## config.mk

```make
export PLATFORM = ihp-sg13g2
export DESIGN_NAME = breath_decoder
export DESIGN_NICKNAME = d
export VERILOG_FILES = /design/src/rtl/breath_decoder.sv
export SDC_FILE = /design/constraint.sdc
export NUM_CORES = 1
export LEC_CHECK = 0
export BUFFER_PORTS_ARGS = -buffer_cell sg13g2_buf_2
export CAP_MARGIN = 20
export CORE_ASPECT_RATIO = 1.75
export CORE_MARGIN = 24
export CORE_UTILIZATION = 40
export CTS_BUF_LIST = sg13g2_buf_4
export CTS_CLUSTER_DIAMETER = 50
export DETAILED_ROUTE_END_ITERATION = 6
export PLACE_DENSITY = 0.64
export SLEW_MARGIN = 15
export SYNTH_ARGS = -nofsm -noshare
export SYNTH_HDL_FRONTEND = slang
export SYNTH_SLANG_ARGS = --single-unit
```

## constraint.sdc

```tcl
create_clock -name clk_div_i -period 3.6 [get_ports clk_div_i]
set_input_delay 0.36 -clock clk_div_i [delete_from_list [all_inputs] [get_ports clk_div_i]]
set_output_delay 0.36 -clock clk_div_i [all_outputs]
set_load 0.02 [all_outputs]
```

## src/rtl/breath_decoder.sv

```systemverilog
// Breathing-light PWM lane decoder: locks onto the PWM frame, recovers each frame's
// 4-bit brightness, and tracks the breathing direction, turn-around points and lock.
module breath_decoder #(
    parameter int FRAME_LEN   = 16,
    parameter int CNT_W       = 5,
    parameter int LOCK_FRAMES = 2
) (
    input  logic       clk_div_i,
    input  logic       rst_i,
    input  logic       pwm_i,
    output logic [3:0] bright_o,
    output logic       bright_vld_o,
    output logic       dark_o,
    output logic       dir_o,
    output logic       peak_o,
    output logic       locked_o
);

    localparam int GOOD_W = $clog2(LOCK_FRAMES + 1);
    localparam int LOW_W  = CNT_W + 1;

    typedef enum logic {
        HUNT,
        MEAS
    } state_t;

    state_t             state;
    logic               prev_pwm;
    logic [CNT_W-1:0]   frame_cnt;
    logic [CNT_W-1:0]   high_cnt;
    logic [CNT_W-1:0]   high_run;
    logic [LOW_W-1:0]   low_run;
    logic [GOOD_W-1:0]  good_cnt;
    logic [3:0]         prev_bright;

    logic               rise;
    logic               last_sample;
    logic [CNT_W-1:0]   total;
    logic [3:0]         bright_new;
    logic [GOOD_W-1:0]  good_next;

    always_comb begin
        rise        = pwm_i & ~prev_pwm;
        last_sample = (frame_cnt == CNT_W'(FRAME_LEN - 1));
        total       = high_cnt + CNT_W'(pwm_i);
        bright_new  = 4'(total - CNT_W'(1));
        good_next   = (good_cnt == GOOD_W'(LOCK_FRAMES)) ? good_cnt : good_cnt + GOOD_W'(1);
    end

    // prev_pwm keeps sampling through reset so a lane already high at release
    // is not mistaken for a frame start; it must then run FRAME_LEN highs.
    always_ff @(posedge clk_div_i) begin
        prev_pwm <= pwm_i;
        if (rst_i) begin
            state        <= HUNT;
            frame_cnt    <= '0;
            high_cnt     <= '0;
            high_run     <= '0;
            low_run      <= '0;
            good_cnt     <= '0;
            prev_bright  <= '0;
            bright_o     <= '0;
            bright_vld_o <= 1'b0;
            dark_o       <= 1'b0;
            dir_o        <= 1'b0;
            peak_o       <= 1'b0;
            locked_o     <= 1'b0;
        end else begin
            bright_vld_o <= 1'b0;
            peak_o       <= 1'b0;

            if (pwm_i) begin
                low_run <= '0;
                dark_o  <= 1'b0;
                if (high_run != CNT_W'(FRAME_LEN - 1)) begin
                    high_run <= high_run + CNT_W'(1);
                end
            end else begin
                high_run <= '0;
                if (low_run == LOW_W'(2 * FRAME_LEN - 1)) begin
                    dark_o <= 1'b1;
                end else begin
                    low_run <= low_run + LOW_W'(1);
                end
            end

            case (state)
                HUNT: begin
                    if (rise || (pwm_i && high_run == CNT_W'(FRAME_LEN - 1))) begin
                        state     <= MEAS;
                        frame_cnt <= CNT_W'(1);
                        high_cnt  <= CNT_W'(1);
                    end
                end
                MEAS: begin
                    if (frame_cnt == '0) begin
                        if (pwm_i) begin
                            frame_cnt <= CNT_W'(1);
                            high_cnt  <= CNT_W'(1);
                        end else begin
                            state    <= HUNT;
                            good_cnt <= '0;
                            locked_o <= 1'b0;
                        end
                    end else if (rise) begin
                        state     <= HUNT;
                        frame_cnt <= '0;
                        high_cnt  <= '0;
                        good_cnt  <= '0;
                        locked_o  <= 1'b0;
                    end else if (last_sample) begin
                        frame_cnt    <= '0;
                        high_cnt     <= '0;
                        bright_o     <= bright_new;
                        bright_vld_o <= 1'b1;
                        prev_bright  <= bright_new;
                        good_cnt     <= good_next;
                        locked_o     <= (good_next == GOOD_W'(LOCK_FRAMES));
                        if (good_cnt != '0) begin
                            if (bright_new > prev_bright) begin
                                dir_o  <= 1'b1;
                                peak_o <= ~dir_o;
                            end else if (bright_new < prev_bright) begin
                                dir_o  <= 1'b0;
                                peak_o <= dir_o;
                            end
                        end
                    end else begin
                        frame_cnt <= frame_cnt + CNT_W'(1);
                        high_cnt  <= total;
                    end
                end
                default: state <= HUNT;
            endcase
        end
    end

endmodule

```

After elaboration in Yosys (flattened, before gate mapping)
Index checks and enable logic that the tools add are counted.

Bits of input ports: 3. Logic and storage cells: 82. Flip-flop bits (word level): 34. Output and inout bits: 9.

Multiplexer cells: 29. Add/sub/neg operators: 6. Magnitude comparators: 2. Bitwise operators: 9. Reductions and logical operators: 14. Equality and inequality tests: 9.

Operator list (count): $mux W5 (8); $pmux W5 S2 (2); $mux W1 (13); $add A5 B1 Y5 const B (2); $eq A5 B4 Y1 const B (2); $mux W2 (5); $not A1 Y1 (8); $add A6 B1 Y6 const B (1); $eq A6 B5 Y1 const B (1); $reduce_and A6 Y1 (1); $reduce_or A6 Y1 (1); $add A5 B1 Y5 (1); $logic_not A5 Y1 (1); $ne A5 B4 Y1 const B (1); $eq A2 B2 Y1 const B (2); $gt A4 B4 Y1 (1); $lt A4 B4 Y1 (1); $ne A2 B2 Y1 const B (2); $reduce_and A4 Y1 (1); $reduce_bool A2 Y1 (2); $reduce_or A2 Y1 (2); $reduce_or A4 Y1 (1); $sub A4 B1 Y4 const B (1); $ne A3 B3 Y1 const B (1); 8 further kinds (8).

Logic depth before layout (Yosys ltp)
Depth in word-level cells: 6. Gate-level depth with buffers: 8. Depth with buffers taken out: 7.

Worst setup path before layout
Ideal clock, no wire load.

Kind: in2reg. From: input port pwm_i. To: register dir_o. Path buffers: 1. Library setup time: 0.122 ns. Setup slack: 2.195 ns. Required time: 3.478 ns. Data arrival time: 1.283 ns. Stages: 8. Path through: buf_8 -> nor3_2 -> nor2b_2 -> nand3_1 -> and2_1 -> a22oi_1 -> mux2_1 -> nor2_1.

Cells in the longest elaborated chain, start to end: 5. Elaborated cells on any way between the ends: 9. Classes of those cells: add/sub: 2; order compare: 2; mux: 1; bitwise: 2; reduce/logical: 2.

RTL lines: start: declaration (RTL line 10) `input logic pwm_i,`; $add A5 B1 Y5 (RTL line 45) `total = high_cnt + CNT_W'(pwm_i);`; $sub A4 B1 Y4 (RTL line 46) `bright_new = 4'(total - CNT_W'(1));`; $gt A4 B4 Y1 or $lt A4 B4 Y1 (tied branches) (RTL line 120, 123); $reduce_bool A2 Y1 (no source line); $reduce_and A6 Y1 (no source line); end signal: assignment (RTL line 65) `dir_o <= 1'b0;`; end signal: assignment (RTL line 121) `dir_o <= 1'b1;`; end signal: assignment (RTL line 124) `dir_o <= 1'b0;`; end: declaration (RTL line 14) `output logic dir_o,`.

Parallel ways exist; a longest one is shown, timed or not. A chain may end at the register's enable or synchronous reset.

Worst setup path after layout
From: input port pwm_i. To: register peak_o.

Cells in the longest elaborated chain, start to end: 5. Elaborated cells on any way between the ends: 8. Classes of those cells: add/sub: 2; order compare: 2; mux: 2; bitwise: 1; reduce/logical: 1.

RTL lines: $add A5 B1 Y5 (RTL line 45); $sub A4 B1 Y4 (RTL line 46); $lt A4 B4 Y1 (RTL line 123) `end else if (bright_new < prev_bright) begin`; $mux W1 (RTL line 123); $mux W1 (RTL line 120) `if (bright_new > prev_bright) begin`; end signal: assignment (RTL line 122) `peak_o <= ~dir_o;`; end signal: assignment (RTL line 125) `peak_o <= dir_o;`; end: declaration (RTL line 15) `output logic peak_o,`.

Parallel ways exist; a longest one is shown, timed or not.

==> run_summary.xml <==
<?xml version="1.0" encoding="UTF-8"?>
<metrics>
  <group name="detailed_routing">
    <metric name="metal3_wirelength" unit="microns">1740</metric>
    <metric name="detail_route.drc_violations" unit="">0</metric>
    <metric name="top_layer" unit="">Metal4</metric>
    <metric name="drt-vias-per-instance" unit="">5.72</metric>
    <metric name="ant_nets" unit="">0</metric>
    <metric name="routed-wl-metal4" unit="microns">137</metric>
    <metric name="initialDrtViolationCount" unit="">102</metric>
    <metric name="routed_wirelength" unit="microns">5120</metric>
    <metric name="num_vias" unit="">1452</metric>
    <metric name="wl_metal2" unit="microns">3240</metric>
    <metric name="drtPass1Iterations" unit="">4</metric>
    <metric name="detail_route.wl_per_cell" unit="microns">20.2</metric>
  </group>
  <group name="timing">
    <metric name="final_min_period_over_clock_period" unit="%">37.7</metric>
    <metric name="minimum_clock_period_after_layout" unit="ps">1360</metric>
    <metric name="remaining_max_slew_budget_at_the_tightest_pin" unit="%">91.6</metric>
    <metric name="timing_max_transition_violations_final" unit="">0</metric>
    <metric name="max_clock_freq" unit="GHz">0.737</metric>
    <metric name="timing.clock.skew" unit="ps">4.50</metric>
    <metric name="setup_viol_count_final" unit="">0</metric>
    <metric name="max_slew.worst_pin.slew" unit="ps">211</metric>
    <metric name="timing.setup.tns" unit="ps">0</metric>
    <metric name="rsz_0062_raised_after_global_routing" unit="">false</metric>
    <metric name="hold_viol_final" unit="">0</metric>
    <metric name="drv_fanout" unit="">0</metric>
  </group>
  <group name="layout">
    <metric name="layout-drive-gt1-share" unit="%">9.45</metric>
    <metric name="fin_area" unit="sq um">3610</metric>
    <metric name="finalNetCount" unit="">259</metric>
    <metric name="areaGrowthSynthToFinish" unit="%">14.4</metric>
    <metric name="antenna_cells_inserted" unit="">0</metric>
  </group>
  <group name="logic_synthesis">
    <metric name="yosysUniqueCellTypes" unit="">28</metric>
    <metric name="mapped_cell_area" unit="sq um">3160</metric>
    <metric name="synth.avg_cell_area" unit="sq um">15.7</metric>
    <metric name="yosysTopAreaCellShare" unit="%">49.6</metric>
    <metric name="register_area_share_after_synthesis" unit="%">49.6</metric>
    <metric name="post_synthesis_cell_type_with_the_largest_combined_area" unit="">dfrbpq_1</metric>
    <metric name="postSynthCellCount" unit="">201</metric>
    <metric name="ys_ff_latch" unit="">32</metric>
    <metric name="synth.area.top_cells" unit="">dfrbpq_1 (50%), a21oi_1 (7.5%), nor2_1 (5.3%)</metric>
    <metric name="ys_warn_count" unit="">1</metric>
    <metric name="ys_top_cells_by_count" unit="">dfrbpq_1 (32), a21oi_1 (26), nor2_1 (23), nand2_1 (16), o21ai_1 (15)</metric>
    <metric name="synth_flop_cell" unit="">dfrbpq_1</metric>
    <metric name="most_frequently_used_cell_type_in_the_post_synthesis_netlist" unit="">dfrbpq_1</metric>
  </group>
  <group name="floorplan">
    <metric name="io-pin-count" unit="">12</metric>
    <metric name="start_util" unit="%">41.8</metric>
    <metric name="floorplan_die_width" unit="microns">115</metric>
    <metric name="core_region_area" unit="sq um">7570</metric>
    <metric name="rows" unit="">30</metric>
    <metric name="tapCellCount" unit="">0</metric>
    <metric name="die-height" unit="microns">166</metric>
    <metric name="dieArea" unit="sq um">19100</metric>
  </group>
  <group name="clock_network">
    <metric name="holdBufCountCts" unit="">0</metric>
    <metric name="clk_transition_reported_paths" unit="ps">40</metric>
    <metric name="tritoncts" unit="">done</metric>
    <metric name="tritoncts_num_sinks" unit="">32</metric>
    <metric name="numCtsBuffers" unit="">9</metric>
    <metric name="root_buffer_selected_by_cts" unit="">buf_4</metric>
    <metric name="postCtsSetupRepairBufs" unit="">0</metric>
    <metric name="clk_latency" unit="ps">220</metric>
    <metric name="ctsLongestPathBuffers" unit="">2</metric>
    <metric name="cts_repair_resize_count" unit="">0</metric>
    <metric name="ctsHtreeMaxLevel" unit="">3</metric>
  </group>
  <group name="power_and_ir_drop">
    <metric name="cellPowerDensity" unit="nW/um^2">193</metric>
    <metric name="power.leakage" unit="nW">257</metric>
    <metric name="maximum_vdd_drop" unit="uV">847</metric>
  </group>
  <group name="setup_path">
    <metric name="cp_max_fo" unit="">8</metric>
    <metric name="cp_data_required_time" unit="ps">3690</metric>
    <metric name="crit_path_start_kind" unit="">primary input</metric>
    <metric name="critical_path_arrival" unit="ps">1450</metric>
    <metric name="path_class" unit="">primary input to flop</metric>
    <metric name="worstPathCellList" unit="">buf_2 -&gt; buf_1 -&gt; inv_1 -&gt; a21oi_1 -&gt; o21ai_1 -&gt; nand3_1 -&gt; a221oi_1 -&gt; xnor2_1 -&gt; nor3_1</metric>
    <metric name="count_of_cells_along_the_worst_register_to_register_path" unit="">7</metric>
    <metric name="timing.critical_path.to_type" unit="">flop</metric>
    <metric name="cpMaxStageDelayCell" unit="">a221oi_1</metric>
    <metric name="crit-reg2reg-launch" unit="">high_cnt[1]</metric>
    <metric name="r2r-end" unit="">dir_o</metric>
    <metric name="cpPeakStageDelay" unit="ps">220</metric>
    <metric name="minimum_setup_slack_among_reg_to_reg_paths" unit="ps">2280</metric>
  </group>
  <group name="global_route">
    <metric name="via_count_of_the_first_global_routing_pass" unit="">1371</metric>
    <metric name="grt_start_max_net_pins" unit="">9</metric>
    <metric name="grt_first_pass_wirelength" unit="microns">8220</metric>
    <metric name="initial_antenna_violation_count" unit="">0</metric>
    <metric name="grt_remaining_overflow" unit="">0</metric>
    <metric name="total_grt_usage" unit="%">4.08</metric>
  </group>
  <group name="placed_design">
    <metric name="placement.io_buffers" unit="">11</metric>
    <metric name="finalWeightedCongestion" unit="">0.456</metric>
    <metric name="dpl-instance-area" unit="sq um">3480</metric>
    <metric name="dp_hpwl" unit="microns">3940</metric>
  </group>
  <group name="run">
    <metric name="maxCapViolCount" unit="">0</metric>
  </group>
  <group name="outcome">
    <metric name="outcome" unit="">completed</metric>
  </group>
  <group name="min_path">
    <metric name="min-delay-path-class" unit="">flop to flop</metric>
    <metric name="hp-start" unit="">low_run[5]</metric>
    <metric name="min_delay_worst_endpoint" unit="">low_run[5]</metric>
    <metric name="worst_hold_path.num_cells" unit="">1</metric>
  </group>
</metrics>
layout by cell type (no fill, tap or decap), drive strengths merged:
cell type	n
a21o	2
a21oi	26
a221oi	3
a22oi	4
and2	9
and3	3
and4	3
buf	25
dfrbpq	32
inv	10
mux2	1
nand2	16
nand2b	8
nand3	6
nand3b	2
nand4	1
nor2	23
nor2b	5
nor3	10
nor4	1
o21ai	15
or2	7
tiehi	32
xnor2	6
xor2	4
layer usage:
metal | vias up | track usage [%]
Metal1 | 791 | -
Metal2 | 630 | 11.7
Metal3 | 31 | 5.20
Metal4 | 0 | 0.177
Metal5 | - | 0
worst max-delay path by stage:
stage / from / endpoint / slack [ps] / depth (start not counted)
after global routing: pwm_i / peak_o / 2130 / 9
final: pwm_i / peak_o / 2240 / 9
after CTS: pwm_i / peak_o / 2240 / 9
after detailed placement: pwm_i / peak_o / 2010 / 9
after floorplan: pwm_i / dir_o / 2190 / 8
after global placement: pwm_i / peak_o / 2060 / 9
worst max-delay path, delay by kind of cell:
family,cells,cell delay (ps)
AO/OA/AOI/OAI,3,450
XOR/XNOR,1,110
buffers and inverters,3,340
AND/OR/NAND/NOR,2,200
registers in the layout, summed over array words and instances, names as in the netlist, 4 cells and up:
signal and flops:
low_run 6, high_run 5, high_cnt 4, prev_bright 4
frame_cnt 5
kinds of logic after synthesis:
| logic type | Yosys count | synth area share (%) |
|---|---|---|
| buf+inv | 13 | 2.93 |
| other cells | 1 | 0.230 |
| simple gates | 94 | 26.8 |
| xor+xnor | 10 | 4.59 |
| compound gates | 50 | 15.3 |
| mux | 1 | 0.574 |
| flops | 32 | 49.6 |
through the flow:
step / cells / total power, mW / worst slack (ps) / hold WS (ps) / utilization [%]
final: 254 / 0.698 / 2240 / 286 / 47.8
after global routing: 254 / 0.723 / 2130 / 290 / 47.8
after CTS: 254 / 0.705 / 2240 / 288 / 47.8
after detailed placement: 245 / 0.531 / 2010 / 278 / 46.0
after global placement: 245 / 0.532 / 2060 / 272 / 46.0
after floorplan: 232 / 0.523 / 2190 / 256 / -
report_power, final:
part / internal (mW) / switching [mW]
clock network: 0.0911 / 0.0799
registers: 0.486 / 0.00398
logic: 0.0121 / 0.0242
total: 0.590 / 0.108
area by class of cell:
class / count / area, sq um
clock buffer: 9 / 131
fill: 461 / 3950
inverter: 10 / 54.4
multi-input combinational: 155 / 1490
sequential: 32 / 1570
tie: 32 / 232
timing repair buffer: 16 / 136
Note: power is estimated with default switching activity, not from simulation.
